This run uses the ASAP7 PDK with modified .lib files. The gates' delay, capacitance and power values were changed, so the results differ from those of the original ASAP7. The other PDK files (.lef, .gds, wire RC) are unchanged.

**src/rtl/add_sched_pkg.sv**
```systemverilog
// Shared types and helpers for the round-robin adder scheduler.
package add_sched_pkg;

  function automatic int id_width(input int n);
    return (n < 2) ? 1 : $clog2(n);
  endfunction

  localparam int SCHED_DATA_W = 16;
  localparam int SCHED_N_REQ  = 4;
  localparam int SCHED_ID_W   = id_width(SCHED_N_REQ);

  // Result entry for the default configuration: DATA_W+1 bit sum tagged with requester index.
  typedef struct packed {
    logic [SCHED_DATA_W:0]   sum;
    logic [SCHED_ID_W-1:0]   id;
  } res_t;

endpackage

```
**src/rtl/rr_arbiter.sv**
```systemverilog
// Round-robin arbiter: searches from ptr upward with wrap, ptr moves past the winner on advance.
module rr_arbiter
  import add_sched_pkg::*;
#(
  parameter  int N_REQ = 4,
  localparam int ID_W  = id_width(N_REQ)
) (
  input  logic             clk,
  input  logic             rst,
  input  logic [N_REQ-1:0] i_req,
  input  logic             i_en,
  input  logic             i_adv,
  output logic [N_REQ-1:0] o_gnt,
  output logic [ID_W-1:0]  o_idx
);

  logic [ID_W-1:0] r_ptr;
  logic [ID_W-1:0] w_cand;
  logic            w_hit;

  // Walk offsets from the far end so the candidate closest to ptr wins last.
  always_comb begin
    w_hit  = 1'b0;
    w_cand = '0;
    o_idx  = '0;
    o_gnt  = '0;
    for (int k = N_REQ - 1; k >= 0; k--) begin
      w_cand = ID_W'((int'(r_ptr) + k) % N_REQ);
      if (i_req[w_cand]) begin
        w_hit = 1'b1;
        o_idx = w_cand;
      end
    end
    if (i_en && w_hit) o_gnt[o_idx] = 1'b1;
  end

  always_ff @(posedge clk) begin
    if (rst) begin
      r_ptr <= '0;
    end else if (i_adv) begin
      r_ptr <= (o_idx == ID_W'(N_REQ - 1)) ? '0 : o_idx + 1'b1;
    end
  end

endmodule

```
**src/rtl/add_rr_sched.sv**
```systemverilog
// Shares one pipelined adder between N_REQ operand streams; results return in issue order via a FWFT FIFO.
module add_rr_sched
  import add_sched_pkg::*;
#(
  parameter  int DATA_W     = 16,
  parameter  int N_REQ      = 4,
  parameter  int PIPE_LAT   = 2,
  parameter  int FIFO_DEPTH = 4,
  localparam int ID_W       = id_width(N_REQ)
) (
  input  logic                    clk,
  input  logic                    rst,
  input  logic [N_REQ*DATA_W-1:0] dinp_a,
  input  logic [N_REQ*DATA_W-1:0] dinp_b,
  input  logic [N_REQ-1:0]        valid,
  output logic [N_REQ-1:0]        ready,
  output logic [DATA_W:0]         out,
  output logic [ID_W-1:0]         out_id,
  output logic                    valid_out,
  input  logic                    ready_out,
  output logic                    busy
);

  localparam int AW = $clog2(FIFO_DEPTH);
  localparam int CW = $clog2(FIFO_DEPTH + 1);

  typedef struct packed {
    logic [DATA_W:0]   sum;
    logic [ID_W-1:0]   id;
  } entry_t;

  function automatic logic [DATA_W:0] widen_sum(input logic [DATA_W-1:0] a,
                                                input logic [DATA_W-1:0] b);
    return {1'b0, a} + {1'b0, b};
  endfunction

  logic [CW-1:0]     r_credits;
  logic              w_en;
  logic              w_issue;
  logic              w_pop;
  logic              w_wr;
  logic              w_empty;
  logic [N_REQ-1:0]  w_gnt;
  logic [ID_W-1:0]   w_idx;
  logic [DATA_W-1:0] w_a_arr [N_REQ];
  logic [DATA_W-1:0] w_b_arr [N_REQ];

  // Credits stand for free FIFO slots not yet claimed by in-flight sums, so the pipe never stalls.
  assign w_en    = !rst && (r_credits != '0);
  assign ready   = w_gnt;
  assign w_issue = |(valid & w_gnt);

  rr_arbiter #(.N_REQ(N_REQ)) u_arb (
    .clk   (clk),
    .rst   (rst),
    .i_req (valid),
    .i_en  (w_en),
    .i_adv (w_issue),
    .o_gnt (w_gnt),
    .o_idx (w_idx)
  );

  always_comb begin
    for (int i = 0; i < N_REQ; i++) begin
      w_a_arr[i] = dinp_a[i*DATA_W +: DATA_W];
      w_b_arr[i] = dinp_b[i*DATA_W +: DATA_W];
    end
  end

  // Stage p0: granted operands summed; later stages are plain delay.
  logic [PIPE_LAT-1:0] r_vld_p;
  entry_t              r_res_p [PIPE_LAT];

  always_ff @(posedge clk) begin
    if (rst) begin
      r_vld_p <= '0;
    end else begin
      r_vld_p[0] <= w_issue;
      for (int s = 1; s < PIPE_LAT; s++) r_vld_p[s] <= r_vld_p[s-1];
    end
  end

  always_ff @(posedge clk) begin
    r_res_p[0] <= '{sum: widen_sum(w_a_arr[w_idx], w_b_arr[w_idx]), id: w_idx};
    for (int s = 1; s < PIPE_LAT; s++) r_res_p[s] <= r_res_p[s-1];
  end

  // Result FIFO: written from the last pipe stage, head shown combinationally.
  entry_t         r_mem [FIFO_DEPTH];
  logic [AW:0]    r_wptr;
  logic [AW:0]    r_rptr;

  assign w_wr      = r_vld_p[PIPE_LAT-1];
  assign w_empty   = (r_wptr == r_rptr);
  assign valid_out = !rst && !w_empty;
  assign w_pop     = valid_out && ready_out;
  assign out       = r_mem[r_rptr[AW-1:0]].sum;
  assign out_id    = r_mem[r_rptr[AW-1:0]].id;
  assign busy      = !rst && (r_credits != CW'(FIFO_DEPTH));

  always_ff @(posedge clk) begin
    if (rst) begin
      r_wptr <= '0;
      r_rptr <= '0;
    end else begin
      if (w_wr)  r_wptr <= r_wptr + 1'b1;
      if (w_pop) r_rptr <= r_rptr + 1'b1;
    end
  end

  always_ff @(posedge clk) begin
    if (w_wr) r_mem[r_wptr[AW-1:0]] <= r_res_p[PIPE_LAT-1];
  end

  always_ff @(posedge clk) begin
    if (rst) begin
      r_credits <= CW'(FIFO_DEPTH);
    end else if (w_issue && !w_pop) begin
      r_credits <= r_credits - 1'b1;
    end else if (!w_issue && w_pop) begin
      r_credits <= r_credits + 1'b1;
    end
  end

  always_ff @(posedge clk) begin
    if (!rst) begin
      assert (!(w_issue && !w_pop && r_credits == '0));
      assert (!(w_pop && !w_issue && r_credits == CW'(FIFO_DEPTH)));
    end
  end

endmodule

```
**config.mk**
```make
export PLATFORM = asap7
export DESIGN_NAME = add_rr_sched
export DESIGN_NICKNAME = d
export VERILOG_FILES = /design/src/rtl/add_sched_pkg.sv /design/src/rtl/rr_arbiter.sv /design/src/rtl/add_rr_sched.sv
export SDC_FILE = /design/constraint.sdc
export NUM_CORES = 1
export LEC_CHECK = 0
export BUFFER_PORTS_ARGS = -buffer_cell BUFx2_ASAP7_75t_R
export CAP_MARGIN = 20
export CORE_MARGIN = 1.5
export CORE_UTILIZATION = 38
export CORNER = TC
export DETAILED_ROUTE_END_ITERATION = 16
export GPL_ROUTABILITY_DRIVEN = 0
export SLEW_MARGIN = 20
export SYNTH_ARGS = -nofsm -noshare
export SYNTH_HDL_FRONTEND = slang
export SYNTH_SLANG_ARGS = --single-unit
export TC_NLDM_LIB_FILES = /design/modified/asap7sc7p5t_AO_RVT_TT_nldm_211120.lib /design/modified/asap7sc7p5t_INVBUF_RVT_TT_nldm_220122.lib /design/modified/asap7sc7p5t_OA_RVT_TT_nldm_211120.lib /design/modified/asap7sc7p5t_SIMPLE_RVT_TT_nldm_211120.lib /design/modified/asap7sc7p5t_SEQ_RVT_TT_nldm_220123.lib
```
**constraint.sdc**
```tcl
# times in ps, capacitances in fF
create_clock -name clk -period 730 [get_ports clk]
set_input_delay 36.5 -clock clk [delete_from_list [all_inputs] [get_ports clk]]
set_output_delay 36.5 -clock clk [all_outputs]
set_load 5 [all_outputs]
```
**asap7_excerpts/config.mk**
```make
# Excerpt of asap7/config.mk
# The design's config.mk overrides what is set with ?=.
export DONT_USE_CELLS          = *x1p*_ASAP7* *xp*_ASAP7*
export DONT_USE_CELLS          += SDF* ICG*
export IO_PLACER_H             ?= M4
export IO_PLACER_V             ?= M5
export MIN_ROUTING_LAYER       ?= M2
export MIN_CLK_ROUTING_LAYER   ?= M4
export MAX_ROUTING_LAYER       ?= M7
```
**asap7_excerpts/tech.lef**
```lef
# Excerpt of asap7/lef/asap7_tech_1x_201209.lef
LAYER M1
  TYPE ROUTING ;
  DIRECTION VERTICAL ;
  PITCH 0.036 ;
  WIDTH 0.018 ;
END M1
LAYER M2
  TYPE ROUTING ;
  DIRECTION HORIZONTAL ;
  WIDTH 0.018 ;
  PITCH 0.045 0.036 ;
END M2
LAYER M3
  TYPE ROUTING ;
  DIRECTION VERTICAL ;
  PITCH 0.036 ;
  WIDTH 0.018 ;
END M3
LAYER M4
  TYPE ROUTING ;
  DIRECTION HORIZONTAL ;
  PITCH 0.048 ;
  WIDTH 0.024 ;
END M4
LAYER M5
  TYPE ROUTING ;
  DIRECTION VERTICAL ;
  PITCH 0.048 ;
  WIDTH 0.024 ;
END M5
LAYER M6
  TYPE ROUTING ;
  DIRECTION HORIZONTAL ;
  PITCH 0.064 ;
  WIDTH 0.032 ;
END M6
LAYER M7
  TYPE ROUTING ;
  DIRECTION VERTICAL ;
  PITCH 0.064 ;
  WIDTH 0.032 ;
  TYPE ROUTING ;
  DIRECTION VERTICAL ;
END M7
# Excerpt of asap7/lef/asap7sc7p5t_28_R_1x_220121a.lef
SITE asap7sc7p5t
  CLASS CORE ;
  SIZE 0.054 BY 0.270 ;
END asap7sc7p5t
```
**asap7_excerpts/setRC.tcl**
```tcl
# Excerpt of asap7/setRC.tcl
# Resistance in kohm and capacitance in fF, per um of wire. Final timing uses extracted values instead.
set_layer_rc -layer M2 -resistance 4.62311E-02 -capacitance 1.84542E-01
set_layer_rc -layer M3 -resistance 3.63251E-02 -capacitance 1.53955E-01
set_layer_rc -layer M4 -resistance 2.03083E-02 -capacitance 1.89434E-01
set_layer_rc -layer M5 -resistance 1.93005E-02 -capacitance 1.71593E-01
set_layer_rc -layer M6 -resistance 1.18619E-02 -capacitance 1.76146E-01
set_layer_rc -layer M7 -resistance 1.25311E-02 -capacitance 1.47030E-01
set_wire_rc -signal -resistance 3.23151E-02 -capacitance 1.73323E-01
set_wire_rc -clock -resistance 5.13971E-02 -capacitance 1.44549E-01
```
**asap7_excerpts/modified/cells.lib**
```liberty
/* Modified .lib (not the original ASAP7 values) */
/* An excerpt, not the whole library; the values are the modified ones that the flow read. Cells:
   for some kinds of gate, the type with the most total area after synthesis of run 1. It also
   covers part of the worst setup path after layout of run 1. Delay tables are given for some arcs
   of that path, cut to the rows and columns near its slews and loads. Of an arc's conditions, only
   those that set its delay on the path are kept. Further tables are examples, with their first few
   index points only. All files have the units and conditions of the first. Everything else is left
   out. */
/* /design/modified/asap7sc7p5t_AO_RVT_TT_nldm_211120.lib (modified) */
library (asap7sc7p5t_AO_RVT_TT_nldm_211120) {
  delay_model : table_lookup;
  capacitive_load_unit (1,ff);
  leakage_power_unit : "1pW";
  time_unit : "1ps";
  voltage_unit : "1V";
  input_threshold_pct_fall : 50;
  input_threshold_pct_rise : 50;
  nom_voltage : 0.7;
  output_threshold_pct_fall : 50;
  output_threshold_pct_rise : 50;
  slew_lower_threshold_pct_fall : 10;
  slew_lower_threshold_pct_rise : 10;
  slew_upper_threshold_pct_fall : 90;
  slew_upper_threshold_pct_rise : 90;
  lu_table_template (delay_template_7x7_x1) {
    variable_1 : input_net_transition;
    variable_2 : total_output_net_capacitance;
  }
  power_lut_template (power_template_7x7_x1) {
    variable_1 : input_transition_time;
    variable_2 : total_output_net_capacitance;
  }
  cell (AO21x1_ASAP7_75t_R) {
    area : 0.08748;
    leakage_power () {
      value : 65.5198;
    }
    pin (Y) {
      direction : output;
      function : "(A1 * A2) + (B)";
      internal_power () {
        related_pin : "B";
        when : "(!A1 * !A2)";
        rise_power (power_template_7x7_x1) {
          index_1 ("5, 10");
          index_2 ("0.72, 1.44, 2.88");
          values ( \
            "0.156662, 0.162945, 0.16809", \
            "0.150214, 0.156142, 0.161476" \
          );
        }
      }
    }
    pin (A1) {
      direction : input;
      capacitance : 0.600507;
    }
    pin (A2) {
      direction : input;
      capacitance : 0.615622;
    }
    pin (B) {
      direction : input;
      capacitance : 0.616396;
    }
  }
  cell (AO22x1_ASAP7_75t_R) {
    area : 0.13122;
    pin (Y) {
      direction : output;
      function : "(A1 * A2) + (B1 * B2)";
      timing () {
        related_pin : "A1";
        timing_sense : positive_unate;
        timing_type : combinational;
        when : "(A2 * !B1 * B2)";
        cell_rise (delay_template_7x7_x1) {
          index_1 ("10, 20, 40, 80");
          index_2 ("0.72, 1.44, 2.88");
          values ( \
            "19.7679, 22.9612, 28.5424", \
            "21.8233, 25.0093, 30.5931", \
            "25.3958, 28.6167, 34.249", \
            "30.7636, 34.0865, 39.8117" \
          );
        }
      }
    }
    pin (A1) {
      direction : input;
      capacitance : 0.403149;
    }
    pin (A2) {
      direction : input;
      capacitance : 0.441262;
    }
    pin (B1) {
      direction : input;
      capacitance : 0.428687;
    }
    pin (B2) {
      direction : input;
      capacitance : 0.457317;
    }
  }
}
/* /design/modified/asap7sc7p5t_INVBUF_RVT_TT_nldm_220122.lib (modified) */
library (asap7sc7p5t_INVBUF_RVT_TT_nldm_211120) {
  lu_table_template (delay_template_7x7_x1) {
    variable_1 : input_net_transition;
    variable_2 : total_output_net_capacitance;
  }
  cell (BUFx2_ASAP7_75t_R) {
    area : 0.0729;
    leakage_power () {
      value : 137.79;
    }
    pin (Y) {
      direction : output;
      function : "A";
    }
    pin (A) {
      direction : input;
      capacitance : 0.560993;
    }
  }
  cell (BUFx3_ASAP7_75t_R) {
    area : 0.08748;
    pin (Y) {
      direction : output;
      function : "A";
      timing () {
        related_pin : "A";
        timing_sense : positive_unate;
        timing_type : combinational;
        cell_fall (delay_template_7x7_x1) {
          index_1 ("40, 80");
          index_2 ("23.04, 46.08");
          values ( \
            "65.4913, 95.9948", \
            "76.871, 107.387" \
          );
        }
      }
    }
    pin (A) {
      direction : input;
      capacitance : 0.661069;
    }
  }
  cell (INVx1_ASAP7_75t_R) {
    area : 0.04374;
    leakage_power () {
      value : 26.6026;
    }
    pin (Y) {
      direction : output;
      function : "!A";
      timing () {
        related_pin : "A";
        timing_sense : negative_unate;
        timing_type : combinational;
        cell_fall (delay_template_7x7_x1) {
          index_1 ("40, 80, 160");
          index_2 ("5.76, 11.52");
          values ( \
            "34.348, 52.5819", \
            "46.1996, 66.6755", \
            "62.4537, 90.2866" \
          );
        }
      }
    }
    pin (A) {
      direction : input;
      capacitance : 0.626127;
    }
  }
}
/* /design/modified/asap7sc7p5t_OA_RVT_TT_nldm_211120.lib (modified) */
library (asap7sc7p5t_OA_RVT_TT_nldm_211120) {
  lu_table_template (delay_template_7x7_x1) {
    variable_1 : input_net_transition;
    variable_2 : total_output_net_capacitance;
  }
  cell (OA211x2_ASAP7_75t_R) {
    area : 0.11664;
    leakage_power () {
      value : 145.77;
    }
    pin (Y) {
      direction : output;
      function : "(A1 * B * C) + (A2 * B * C)";
    }
    pin (A1) {
      direction : input;
      capacitance : 0.492973;
    }
    pin (A2) {
      direction : input;
      capacitance : 0.522077;
    }
    pin (B) {
      direction : input;
      capacitance : 0.39775;
    }
    pin (C) {
      direction : input;
      capacitance : 0.408499;
    }
  }
  cell (OA22x2_ASAP7_75t_R) {
    area : 0.1458;
    pin (Y) {
      direction : output;
      function : "(A1 * B1) + (A1 * B2) + (A2 * B1) + (A2 * B2)";
      timing () {
        related_pin : "A2";
        timing_sense : positive_unate;
        timing_type : combinational;
        when : "(!A1 * B1 * !B2)";
        cell_fall (delay_template_7x7_x1) {
          index_1 ("5, 10");
          index_2 ("1.44, 2.88, 5.76");
          values ( \
            "24.9528, 28.6381, 34.636", \
            "26.2908, 29.9759, 35.975" \
          );
        }
      }
    }
    pin (A1) {
      direction : input;
      capacitance : 0.552707;
    }
    pin (A2) {
      direction : input;
      capacitance : 0.591722;
    }
    pin (B1) {
      direction : input;
      capacitance : 0.505154;
    }
    pin (B2) {
      direction : input;
      capacitance : 0.560206;
    }
  }
}
/* /design/modified/asap7sc7p5t_SIMPLE_RVT_TT_nldm_211120.lib (modified) */
library (asap7sc7p5t_SIMPLE_RVT_TT_nldm_211120) {
  lu_table_template (delay_template_7x7_x1) {
    variable_1 : input_net_transition;
    variable_2 : total_output_net_capacitance;
  }
  power_lut_template (power_template_7x7_x1) {
    variable_1 : input_transition_time;
    variable_2 : total_output_net_capacitance;
  }
  cell (AND2x2_ASAP7_75t_R) {
    area : 0.08748;
    leakage_power () {
      value : 83.8802;
    }
    pin (Y) {
      direction : output;
      function : "(A * B)";
      internal_power () {
        related_pin : "B";
        rise_power (power_template_7x7_x1) {
          index_1 ("5, 10, 20");
          index_2 ("1.44, 2.88, 5.76");
          values ( \
            "0.215369, 0.22512, 0.235103", \
            "0.211209, 0.220853, 0.231065", \
            "0.203716, 0.209313, 0.218219" \
          );
        }
      }
    }
    pin (A) {
      direction : input;
      capacitance : 0.565491;
    }
    pin (B) {
      direction : input;
      capacitance : 0.615797;
    }
  }
  cell (AND3x1_ASAP7_75t_R) {
    area : 0.08748;
    pin (Y) {
      direction : output;
      function : "(A * B * C)";
      timing () {
        related_pin : "C";
        timing_sense : positive_unate;
        timing_type : combinational;
        cell_rise (delay_template_7x7_x1) {
          index_1 ("10, 20");
          index_2 ("2.88, 5.76, 11.52");
          values ( \
            "31.3839, 42.1349, 62.9453", \
            "32.9546, 43.6998, 64.5053" \
          );
        }
      }
    }
    pin (A) {
      direction : input;
      capacitance : 0.690013;
    }
    pin (B) {
      direction : input;
      capacitance : 0.647028;
    }
    pin (C) {
      direction : input;
      capacitance : 0.646179;
    }
  }
  cell (MAJx2_ASAP7_75t_R) {
    area : 0.13122;
    leakage_power () {
      value : 206.473;
    }
    pin (Y) {
      direction : output;
      function : "(A * B) + (A * C) + (B * C)";
      timing () {
        related_pin : "A";
        timing_sense : positive_unate;
        timing_type : combinational;
        cell_rise (delay_template_7x7_x1) {
          index_1 ("5, 10, 20");
          index_2 ("1.44, 2.88");
          values ( \
            "23.333, 27.4733", \
            "24.9213, 29.0534", \
            "28.4041, 32.5201" \
          );
        }
      }
    }
    pin (A) {
      direction : input;
      capacitance : 0.53188;
    }
    pin (B) {
      direction : input;
      capacitance : 1.00366;
    }
    pin (C) {
      direction : input;
      capacitance : 0.853519;
    }
  }
  cell (NAND2x1_ASAP7_75t_R) {
    area : 0.08748;
    leakage_power () {
      value : 60.2154;
    }
    pin (Y) {
      direction : output;
      function : "(!A) + (!B)";
      timing () {
        related_pin : "A";
        timing_sense : negative_unate;
        timing_type : combinational;
        cell_rise (delay_template_7x7_x1) {
          index_1 ("5, 10");
          index_2 ("0.72, 1.44");
          values ( \
            "11.9337, 15.3425", \
            "13.9064, 17.4271" \
          );
        }
      }
    }
    pin (A) {
      direction : input;
      capacitance : 1.11891;
    }
    pin (B) {
      direction : input;
      capacitance : 1.11907;
    }
  }
  cell (NOR2x1_ASAP7_75t_R) {
    area : 0.08748;
    leakage_power () {
      value : 43.4933;
    }
    pin (Y) {
      direction : output;
      function : "(!A * !B)";
      timing () {
        related_pin : "B";
        timing_sense : negative_unate;
        timing_type : combinational;
        cell_fall (delay_template_7x7_x1) {
          index_1 ("20, 40, 80");
          index_2 ("0.72, 1.44, 2.88");
          values ( \
            "16.0045, 20.3227, 27.2178", \
            "20.9313, 26.8169, 35.8999", \
            "27.6581, 35.5659, 48.093" \
          );
        }
      }
    }
    pin (A) {
      direction : input;
      capacitance : 0.881197;
    }
    pin (B) {
      direction : input;
      capacitance : 0.895118;
    }
  }
  cell (OR3x1_ASAP7_75t_R) {
    area : 0.08748;
    leakage_power () {
      value : 103.726;
    }
    pin (Y) {
      direction : output;
      function : "(A) + (B) + (C)";
      timing () {
        related_pin : "A";
        timing_sense : positive_unate;
        timing_type : combinational;
        cell_rise (delay_template_7x7_x1) {
          index_1 ("5, 10");
          index_2 ("0.72, 1.44, 2.88");
          values ( \
            "15.5665, 19.147, 25.9514", \
            "17.5271, 21.1008, 27.916" \
          );
        }
      }
    }
    pin (A) {
      direction : input;
      capacitance : 0.751216;
    }
    pin (B) {
      direction : input;
      capacitance : 0.702389;
    }
    pin (C) {
      direction : input;
      capacitance : 0.702752;
    }
  }
  cell (XNOR2x1_ASAP7_75t_R) {
    area : 0.17496;
    pin (Y) {
      direction : output;
      function : "(A * B) + (!A * !B)";
      timing () {
        related_pin : "B";
        timing_sense : positive_unate;
        timing_type : combinational;
        when : "A";
        cell_fall (delay_template_7x7_x1) {
          index_1 ("10, 20, 40, 80");
          index_2 ("0.72, 1.44");
          values ( \
            "28.7642, 32.3952", \
            "34.044, 37.6809", \
            "42.7437, 46.4476", \
            "54.7671, 58.5996" \
          );
        }
      }
    }
    pin (A) {
      direction : input;
      capacitance : 1.3828;
    }
    pin (B) {
      direction : input;
      capacitance : 1.37988;
    }
  }
  cell (XOR2x2_ASAP7_75t_R) {
    area : 0.16038;
    leakage_power () {
      value : 246.474;
    }
    pin (Y) {
      direction : output;
      function : "(A * !B) + (!A * B)";
    }
    pin (A) {
      direction : input;
      capacitance : 0.837962;
    }
    pin (B) {
      direction : input;
      capacitance : 0.884548;
    }
  }
}
/* /design/modified/asap7sc7p5t_SEQ_RVT_TT_nldm_220123.lib (modified) */
library (asap7sc7p5t_SEQ_RVT_TT_nldm_220123) {
  lu_table_template (delay_template_7x7) {
    variable_1 : input_net_transition;
    variable_2 : total_output_net_capacitance;
  }
  power_lut_template (passive_power_template_7x1) {
    variable_1 : input_transition_time;
  }
  cell (DFFHQNx1_ASAP7_75t_R) {
    area : 0.2916;
    leakage_power () {
      value : 204.466;
    }
    pin (QN) {
      direction : output;
      function : "IQN";
      timing () {
        related_pin : "CLK";
        timing_sense : non_unate;
        timing_type : rising_edge;
        cell_fall (delay_template_7x7) {
          index_1 ("10, 20, 40, 80");
          index_2 ("2.88, 5.76, 11.52");
          values ( \
            "56.4353, 67.9921, 87.1748", \
            "59.4775, 71.0372, 90.2266", \
            "64.7114, 76.273, 95.4766", \
            "71.9106, 83.4793, 102.675" \
          );
        }
      }
    }
    pin (CLK) {
      direction : input;
      capacitance : 0.541199;
      internal_power () {
        when : "(!D * !QN)";
        fall_power (passive_power_template_7x1) {
          index_1 ("5, 10, 20");
          values ( \
            "0.820587, 0.815679, 0.807244" \
          );
        }
      }
    }
    pin (D) {
      direction : input;
      capacitance : 0.637057;
    }
    ff (IQN,IQNN) {
      clocked_on : "CLK";
      next_state : "!D";
    }
  }
}
```
(results with the modified .lib)
==> Use of the excerpt's cells after synthesis of run 1 <==
{ "synth_cells_by_type": {"columns": ["lib_cell", "count", "area_um2"], "rows": [
  ["DFFHQNx1", 129, 37.616],
  ["AND2x2", 102, 8.923],
  ["AO21x1", 86, 7.523],
  ["NAND2x1", 74, 6.474],
  ["OA211x2", 47, 5.482],
  ["XOR2x2", 22, 3.528],
  ["INVx1", 75, 3.280],
  ["BUFx2", 44, 3.208],
  ["NOR2x1", 25, 2.187],
  ["OA22x2", 14, 2.041],
  ["MAJx2", 13, 1.706],
  ["AND3x1", 15, 1.312],
  ["OR3x1", 14, 1.225],
  ["AO22x1", 6, 0.787],
  ["BUFx3", 6, 0.525],
  ["XNOR2x1", 3, 0.525],
  ["types not in the excerpt (18)", 166, 20.354],
  ["all cells", 841, 106.696]
]} }

==> Worst setup path after layout of run 1, arc by arc <==
Loads are pin plus wire capacitance. Wire resistance can move a delay away from a plain table lookup.
{ "layout_launch": {"kind": "register -> register", "launch_clk_at_ps": 107.1} }
{ "layout_path_arcs": {"columns": ["lib_cell", "arc", "edges", "wire_delay_in_ps", "in_slew_ps", "fanout", "load_fF", "arc_delay_ps"], "rows": [
  ["DFFHQNx1", "CLK -> QN", "rise -> fall", 0.0, 22.1, 4, 3.18, 61.1],
  ["OA211x2", "A1 -> Y", "fall -> fall", 0.3, 34.9, 1, 1.16, 38.5],
  ["OAI21x1", "A1 -> Y", "fall -> rise", 0.1, 14.4, 13, 11.86, 55.7],
  ["INVx1", "A -> Y", "rise -> fall", 3.4, 115.3, 8, 6.75, 57.3],
  ["BUFx3", "A -> Y", "fall -> fall", 0.3, 70.0, 26, 25.07, 70.7],
  ["AO21x1", "B -> Y", "fall -> fall", 12.3, 91.2, 1, 0.69, 31.9],
  ["OA22x2", "A2 -> Y", "fall -> fall", 0.1, 10.0, 4, 3.72, 31.4],
  ["XOR2x2", "B -> Y", "fall -> rise", 0.6, 20.8, 4, 4.32, 67.0],
  ["AO22x1", "A1 -> Y", "rise -> rise", 0.6, 38.9, 1, 0.63, 24.8],
  ["OA21x2", "B -> Y", "rise -> rise", 0.0, 10.6, 3, 2.77, 26.6],
  ["AND3x1", "C -> Y", "rise -> rise", 0.3, 18.3, 3, 2.95, 32.9],
  ["NOR2x1", "B -> Y", "rise -> fall", 0.1, 29.2, 1, 1.42, 23.2],
  ["XNOR2x1", "B -> Y", "fall -> fall", 0.1, 24.0, 1, 0.69, 35.6]
]} }
{ "layout_capture": {"arrival_time_ps": 682.0, "required_time_ps": 825.8, "path_slack_ps": 143.8} }

(results with the modified .lib)
==> results of run 1 <==
## cells in the mapped netlist, types with 2 or more instances
cell,n
BUFx3,6
AND2x2,102
OA21x2,50
OA22x2,14
AOI21x1,57
XNOR2x2,16
OR2x2,9
NAND2x1,74
OR3x1,14
DFFHQNx1,129
AO31x2,2
BUFx4f,2
INVx1,75
AND4x1,3
MAJx2,13
BUFx6f,2
AOI211x1,11
AO22x1,6
XOR2x2,22
BUFx2,44
NAND3x1,2
OAI21x1,5
AND3x1,15
OA211x2,47
NOR2x1,25
AO21x1,86
XNOR2x1,3
## stage by stage
stage	hold WS [ps]	util
2_1_floorplan	35.35	-
3_3_place_gp	39.97	0.4299
3_5_place_dp	40.16	0.4299
4_1_cts	3.713	0.4535
5_1_grt	5.241	0.4535
6_report	6.882	0.4535
## kinds of logic (layout without fill, tap and decap cells)
kind of cell             count (synthesis)  after routing  share of synthesized area
adder cells (fa/ha/maj)                 14             14                    0.01790
AO/OA/AOI/OAI                          281            281                     0.2919
XOR/XNOR                                42             42                    0.06368
flip-flops                             129            129                     0.3526
AND/OR/NAND/NOR                        245            245                     0.2028
buffers and inverters                  130            284                    0.07119
## how the worst max path moves through the flow
stage / from / slack (ps) / depth (start not counted) / to
floorplan: u_arb.r_ptr[1]$_SDFFE_PP0P_ / 205 / 16 / r_res_p[0][14]$_DFF_P_
global placement: valid[1] / 155 / 14 / r_res_p[0][15]$_DFF_P_
detailed placement: valid[1] / 146 / 14 / r_res_p[0][15]$_DFF_P_
CTS: u_arb.r_ptr[1]$_SDFFE_PP0P_ / 143 / 15 / r_res_p[0][12]$_DFF_P_
global route: u_arb.r_ptr[1]$_SDFFE_PP0P_ / 119 / 15 / r_res_p[0][12]$_DFF_P_
finish: u_arb.r_ptr[1]$_SDFFE_PP0P_ / 144 / 12 / r_res_p[0][13]$_DFF_P_
## critical path, stage by stage, from the launching register on
cell and delay [ps]:
DFFHQNx1 61, OA211x2 39, OAI21x1 56, INVx1 57, BUFx3 71, AO21x1 32, OA22x2 31, XOR2x2 67
AO22x1 25, OA21x2 27, AND3x1 33, NOR2x1 23, XNOR2x1 36
## layer usage
layer / track usage / vias up / wire length [um]
M7: 0 / - / 0
M6: 0 / 0 / 0
M5: 0.01765 / 0 / 52
M4: 0.04760 / 52 / 302
M3: 0.1183 / 351 / 904
M2: 0.1558 / 3793 / 932
M1: - / 3095 / -
## where the power goes
group	leakage (nW)	switching, mW	internal, mW
Sequential	25.9	0.0662	0.537
Clock	6.15	0.107	0.153
Combinational	56.1	0.322	0.428
Total	88.2	0.496	1.12
## flip-flops by register name, indices dropped and copies added (netlist names), named ones only
register and flops:
r_res_p 38, r_rptr 3, r_mem 76, r_vld_p 2, r_wptr 3, u_arb.r_ptr 2, r_credits 3
## layout make-up
class	instances	area, um^2	area share
Inverter	76	3.339	0.02671
Multi-Input combinational cell	582	61.48	0.4918
Tap cell	122	3.558	0.02845
Clock inverter	14	2.493	0.01994
Sequential cell	129	37.63	0.3010
Clock buffer	18	3.485	0.02787
Timing Repair Buffer	176	13.03	0.1043
## repair_timing
item                                    4_1_cts  5_1_grt
endpoints found under the hold margin         4        0
hold buffers                                  7        0
endpoints found under the setup margin        0        0
==> impl_metrics.ini, run 1 <==
[timing]
finalMaxSlewViolations = 0
fin_setup_tns_ps = 0
fin_skew_ps = 8.287
worst_slack_ps = 143.8
tightest_slew_ps = 171.0
finalHoldViolations = 0
rsz0062_at_grt = false
fin_crit_sh = 0.8030
finalSetupViolations = 0
slew_headroom = 0.4656
fmax_mhz = 1706
min_period_ps = 586.2

[layout]
antenna_cells = 0
design_area_um2 = 125.0
fin_cells = 1117
fillers = 1389
layout_commonest_cell = BUFx2
layout_common_cells = 166 x BUFx2, 128 x DFFHQNx1, 102 x AND2x2
layout.nets = 1118
drive_above_1_share = 0.4884
areaGrowthSynthToFinish_pct = 17.18

[setup_path]
timing.rr.end = r_res_p[0][13]$_DFF_P_
endpoint_kind = flip-flop
crit_path_max_fanout = 26
crit_required_ps = 826
startpoint_type = flip-flop
critPathArrivalTime_ps = 682
reg2reg_setup_slack_ps = 144
worstSetupPathType = reg2reg
reg2regPathDepth = 12
r2r_start = u_arb.r_ptr[1]$_SDFFE_PP0P_

[logic_synthesis]
synth_ff_type = DFFHQNx1
synth_fp_nets = 977
ys_seq_area_frac = 0.3526
syn_avg_cell_area_um2 = 0.1269
synth_area_leaders = DFFHQNx1 35%, AND2x2 8.4%, AO21x1 7.1%
yosysWarningCount = 1
synth_seq_cells = 129
async_reset_ff_frac = 0
synth_cell_type_count = 34
syn_inst = 841
syn_area_um2 = 106.7
synth_area_leader_cell = DFFHQNx1
synth.top_cell.area_share = 0.3526

[drt]
firstDrtPassIters = 4
wl_per_cell_um = 1.962
ant_nets = 0
first_iter_violations = 185
drc = 0
vias = 7291
viasPerCell = 6.527
wl_um = 2192

[place]
hpwl_um = 1652
io_buffers = 159
placed_cell_area_um2 = 118.5
pre_cts_ws_ps = 145.7
dp.cells = 1078

[floorplanning]
io_pins = 160
core_um2 = 275.7
die_y_um = 19.76
die_area_um2 = 390.3
dieWidth_um = 19.76
fp-row-count = 61
start_util = 0.3870

[hold_path]
hold_depth = 4
hold_path_startpoint = ready_out
min_path_type = in2reg

[cts]
clockRootBuffer = BUFx4
clockBufferDepth = 2
cts_max_level = 4
postCtsSetupRepairBufs = 0
cts.sinks = 129
cts_buffers = 17
path_clk_slew_ps = 22
cts_resized = 0
clk_latency_ps = 107
cts_tree = done

[power_and_ir_drop]
p_per_area_nw_per_um2 = 12910
peakVddDrop_mv = 3.291
p_leak_nw = 88.18
p_total_mw = 1.614

[grt]
grt_pass1_vias = 6826
grt_use_total = 0.06849
grt_pass1_wl_um = 3445
grt_overflow = 0
grt_max_degree = 69

[run]
maxCapViolations = 0

[status]
status = complete, no violations
No activity file was read; power rests on OpenSTA's default activity.
==> run 2, diff against run 1 <==
- clock period: 730 -> 470 ps (I/O delays scaled with it)
(results with the modified .lib)
==> run 2 against run 1 <==
Effect of this change:
- the flow now finishes with violations (setup timing)
- register-to-register slack worse by 150 ps
- design area is 4.1% higher
- largest power group unchanged
- via count is 2.2% higher
==> impl_metrics.ini, run 2 (synthesis results as in run 1) <==
[setup_path]
worstSetupPathType = reg2reg
crit_path_max_fanout = 22
endpoint_kind = flip-flop
path_buf_inv = 3
crit_required_ps = 566
cp_cell_sequence = BUFx3 > AOI221x1 > OAI21x1 > BUFx10 > AND2x2 > OA22x2 > AND2x2 > FAx1 > INVx1 > MAJx2 > MAJx2 > AO221x1 > AO21x1 > AO21x1 > XOR2x1
critical_path.max_stage_delay_ps = 62
startpoint_type = flip-flop
critPathArrivalTime_ps = 577
critPathTopFamily = compound AO/OA/AOI/OAI gates
slowest_stage = DFFHQNx1

[power_and_ir_drop]
power.switching_uw = 787.7
pwr-share-seq = 0.347
p_int_mw = 1.913
clock_power_share = 0.148
peakVddDrop_mv = 4.953
p_leak_nw = 96.63
power_frac_comb = 0.505
swShare = 0.2917
p_per_area_nw_per_um2 = 20760
p_total_mw = 2.701

[layout]
drive_above_1_share = 0.5162
layout_common_cells = 168 x BUFx2, 128 x DFFHQNx1, 101 x AND2x2
largest_reg_flops = 76
fin_cells = 1174
layout.nets = 1175
antenna_cells = 0
fillers = 1452
areaGrowthSynthToFinish_pct = 21.93
utilization = 0.4719
layout_commonest_cell = BUFx2

[floorplanning]
fp-row-count = 61
die_area_um2 = 390.3
io_pins = 160
start_util = 0.3870
core_um2 = 275.7
dieWidth_um = 19.76
die_y_um = 19.76

[cts]
cts_buffers = 17
clockBufferDepth = 2
postCtsSetupRepairBufs = 0
path_clk_slew_ps = 22
cts_tree = done
cts_max_level = 4
cts.sinks = 129
clockRootBuffer = BUFx4
clk_latency_ps = 108

[status]
violations = setup timing
status = finished with violations

[drt]
wl_per_cell_um = 1.893
route.m4.wl_um = 295
dr_wl_m3_um = 962
viasPerCell = 6.348
wl_um = 2222
firstDrtPassIters = 3
drc = 0
first_iter_violations = 134
wl_m2_um = 908
vias = 7452
ant_nets = 0

[grt]
grt_pass1_vias = 7104
grt_max_degree = 39
grt_overflow = 0
grt_pass1_wl_um = 3512
grt_use_total = 0.07001

[hold_path]
min_path_type = in2reg

[place]
hpwl_um = 1720
dp.cells = 1133
io_buffers = 159

[timing]
finalMaxSlewViolations = 0
fmax_mhz = 2079
finalSetupViolations = 6
min_period_ps = 481.1
slew_headroom = 0.4956
fin_crit_sh = 1.024
fin_setup_tns_ps = -44.18
worst_slack_ps = -11.07
finalHoldViolations = 0
worst_hold_slack_ps = 8.505
rsz0062_at_grt = true
fin_skew_ps = 8.047
tightest_slew_ps = 161.4

[run]
maxCapViolations = 0
==> run 2: what timing repair did <==
action | 4_1_cts | 5_1_grt
resized for setup | 0 | 4
hold buffers | 9 | 0
endpoints found under the setup margin | 7 | 10
endpoints found under the hold margin | 14 | 0
==> run 2: through the flow <==
step	instance area, um^2	worst slack (ps)
2_1_floorplan	107.0	-38.30
3_3_place_gp	124.0	-1.215
3_5_place_dp	124.0	-7.428
4_1_cts	129.7	-11.57
5_1_grt	130.1	-27.60
6_report	130.1	-11.07
==> run 2: per-layer routing <==
| layer | track usage | part of all wire |
|---|---|---|
| M2 | 0.1544 | 0.41 |
| M3 | 0.1270 | 0.43 |
| M4 | 0.04631 | 0.13 |
| M5 | 0.01796 | 0.025 |
| M6 | 0 | 0 |
| M7 | 0 | 0 |
==> run 2: worst paths after layout <==
path | start | slack (ps) | to | depth (start not counted)
worst min-delay path | dinp_a[15] | 9 | r_res_p[0][18]$_DFF_P_ | 5
worst max-delay path | u_arb.r_ptr[0]$_SDFFE_PP0P_ | -11 | r_res_p[0][16]$_DFF_P_ | 15
worst min register to register | r_res_p[0][11]$_DFF_P_ | 34 | r_res_p[0][30]$_DFF_P_ | 1
worst max register to register | u_arb.r_ptr[0]$_SDFFE_PP0P_ | -11 | r_res_p[0][16]$_DFF_P_ | 15
==> run 2: power groups by stage <==
stage	clock network, mW	registers (mW)	logic (mW)
finish	0.400	0.936	1.36
global route	0.416	0.945	1.42
CTS	0.403	0.938	1.37
detailed placement	0	0.959	1.35
global placement	0	0.959	1.35
floorplan	0	0.947	1.05
==> run 2: area by class of cell <==
cell class	count	area (um^2)	share of cell area
Clock inverter	12	1.385	0.01065
Multi-Input combinational cell	582	61.54	0.4730
Clock buffer	20	3.718	0.02858
Sequential cell	129	37.63	0.2893
Tap cell	122	3.558	0.02735
Inverter	76	3.339	0.02566
Timing Repair Buffer	233	18.92	0.1455
==> run 2: worst register-to-register path: cells and delay by family (launching register included) <==
family          cells  stage delay (ps)
flops               1               62
simple gates        2               46
fa+ha+maj           3               87
xor+xnor            1               36
compound gates      6              146
buf+inv             3               93
==> run 3, diff against run 2 <==
- CORE_UTILIZATION: 38 -> 41
- HOLD_SLACK_MARGIN: unset -> 6.0
- PLACE_DENSITY: unset -> 0.66
- SLEW_MARGIN: 20 -> 25
(results with the modified .lib)
==> run 3 against run 2 <==
Effect of this change:
- the flow still finishes with violations (setup timing)
- utilization grew 4.0 points
- largest power group unchanged
- design area grew 0.90%
- combinational power grew 3%
- sequential power is essentially flat
- routed wire length shrank 1.8%
- critical path depth is the same
- critical endpoint unchanged
- fmax grew 1.3%
- non-clock buffer count grew 11
==> impl_metrics.ini, run 3 (synthesis results as in run 1) <==
[layout]
fillers = 1330
drive_above_1_share = 0.5230
antenna_cells = 0
layout_commonest_cell = BUFx2
layout.nets = 1186
design_area_um2 = 131.3
layout_common_cells = 171 x BUFx2, 128 x DFFHQNx1, 102 x AND2x2
areaGrowthSynthToFinish_pct = 23.03
largest_reg_flops = 76

[floorplanning]
die_y_um = 19.13
dieWidth_um = 19.13
core_um2 = 256.3
die_area_um2 = 366.0
io_pins = 160
start_util = 0.4162
fp-row-count = 59

[hold_path]
hold_depth = 5
min_path_type = in2reg

[setup_path]
crit_path_max_fanout = 11
reg2regPathDepth = 15
critPathArrivalTime_ps = 571
worstSetupPathType = reg2reg
crit_required_ps = 566
endpoint_kind = flip-flop
startpoint_type = flip-flop

[timing]
fmax_mhz = 2106
fin_skew_ps = 8.039
worst_hold_slack_ps = 10.39
worst_slack_ps = -4.885
tightest_slew_ps = 218.4
finalMaxSlewViolations = 0
slew_headroom = 0.3175
finalSetupViolations = 5
min_period_ps = 474.9
rsz0062_at_grt = true
fin_crit_sh = 1.010
finalHoldViolations = 0

[cts]
clk_latency_ps = 107
cts_tree = done
clockRootBuffer = BUFx4
cts_max_level = 4
path_clk_slew_ps = 21
cts.sinks = 129
clockBufferDepth = 2
cts_buffers = 17

[run]
maxCapViolations = 0

[power_and_ir_drop]
peakVddDrop_mv = 6.835
p_per_area_nw_per_um2 = 20780
p_leak_nw = 98.69
p_total_mw = 2.728

[status]
violations = setup timing
status = finished with violations

[drt]
vias = 7595
dr_wl_m3_um = 941
drc = 0
route.m4.wl_um = 321
ant_nets = 0
wl_um = 2181
viasPerCell = 6.431
wl_per_cell_um = 1.847
first_iter_violations = 155
wl_m2_um = 861
firstDrtPassIters = 4

[grt]
grt_use_total = 0.07295
grt_pass1_vias = 7240
grt_overflow = 0
grt_max_degree = 39
grt_pass1_wl_um = 3504

[place]
placed_cell_area_um2 = 124.4
pre_cts_ws_ps = -12.73
hpwl_um = 1691
io_buffers = 159
==> run 3: layout make-up <==
type | count | area [um^2] | share of cell area
Multi-Input combinational cell | 582 | 61.66 | 0.4697
Sequential cell | 129 | 37.63 | 0.2867
Timing Repair Buffer | 244 | 20.14 | 0.1534
Clock buffer | 20 | 3.630 | 0.02766
Tap cell | 118 | 3.441 | 0.02621
Inverter | 76 | 3.353 | 0.02555
Clock inverter | 12 | 1.414 | 0.01077
==> run 3: power by group <==
group          leakage (nW)  total [mW]  internal [mW]  switching, mW
clock                  6.13       0.394          0.239          0.155
combinational          66.7        1.40          0.860          0.538
sequential             25.9       0.936          0.835          0.101
total                  98.7        2.73           1.93          0.795
==> run 3: path summary, 6_finish.rpt <==
check / startpoint / end / slack, ps
min: ready_out / r_rptr[0]$_SDFFE_PP0P_ / 10
max: u_arb.r_ptr[0]$_SDFFE_PP0P_ / r_res_p[0][16]$_DFF_P_ / -5
max reg2reg: u_arb.r_ptr[0]$_SDFFE_PP0P_ / r_res_p[0][16]$_DFF_P_ / -5
min reg2reg: r_res_p[0][15]$_DFF_P_ / r_res_p[0][34]$_DFF_P_ / 34
==> run 3: worst max-delay path: stages (launching register included) <==
cell and delay [ps]:
DFFHQNx1 63, NAND2x1 13, OA211x2 42, OAI21x1 28
INVx3 26, AO21x1 24, OA22x2 28, AND2x2 20
FAx1 21, INVx1 16, MAJx2 31, MAJx2 33
AO221x1 32, AO21x1 26, AO21x1 23, XOR2x1 36
==> run 3: routing by layer <==
metal  vias to the layer above  part of all wire  GRT usage
M5                           0             0.026    0.01899
M4                          55              0.15    0.04846
M6                           0                 0          0
M1                        3233                 -          -
M2                        3919              0.39     0.1606
M7                           -                 0          0
M3                         388              0.43     0.1319
==> run 3: through the flow <==
stage	instances	TNS, ps	utilization
2_1_floorplan	841	-121.3	-
6_report	1181	-12.16	0.5121
4_1_cts	1180	-13.33	0.5112
3_3_place_gp	1132	-27.42	0.4852
5_1_grt	1181	-126.4	0.5121
3_5_place_dp	1132	-65.00	0.4852
==> run 3: repair_timing <==
action / in CTS / in global routing
gates resized for setup: 7 / 5
setup buffers: 4 / 0
hold buffers: 10 / 0
setup endpoints to repair: 8 / 9
pin swaps: 3 / 2
cloned: 2 / 1
endpoints found under the hold margin: 15 / 0
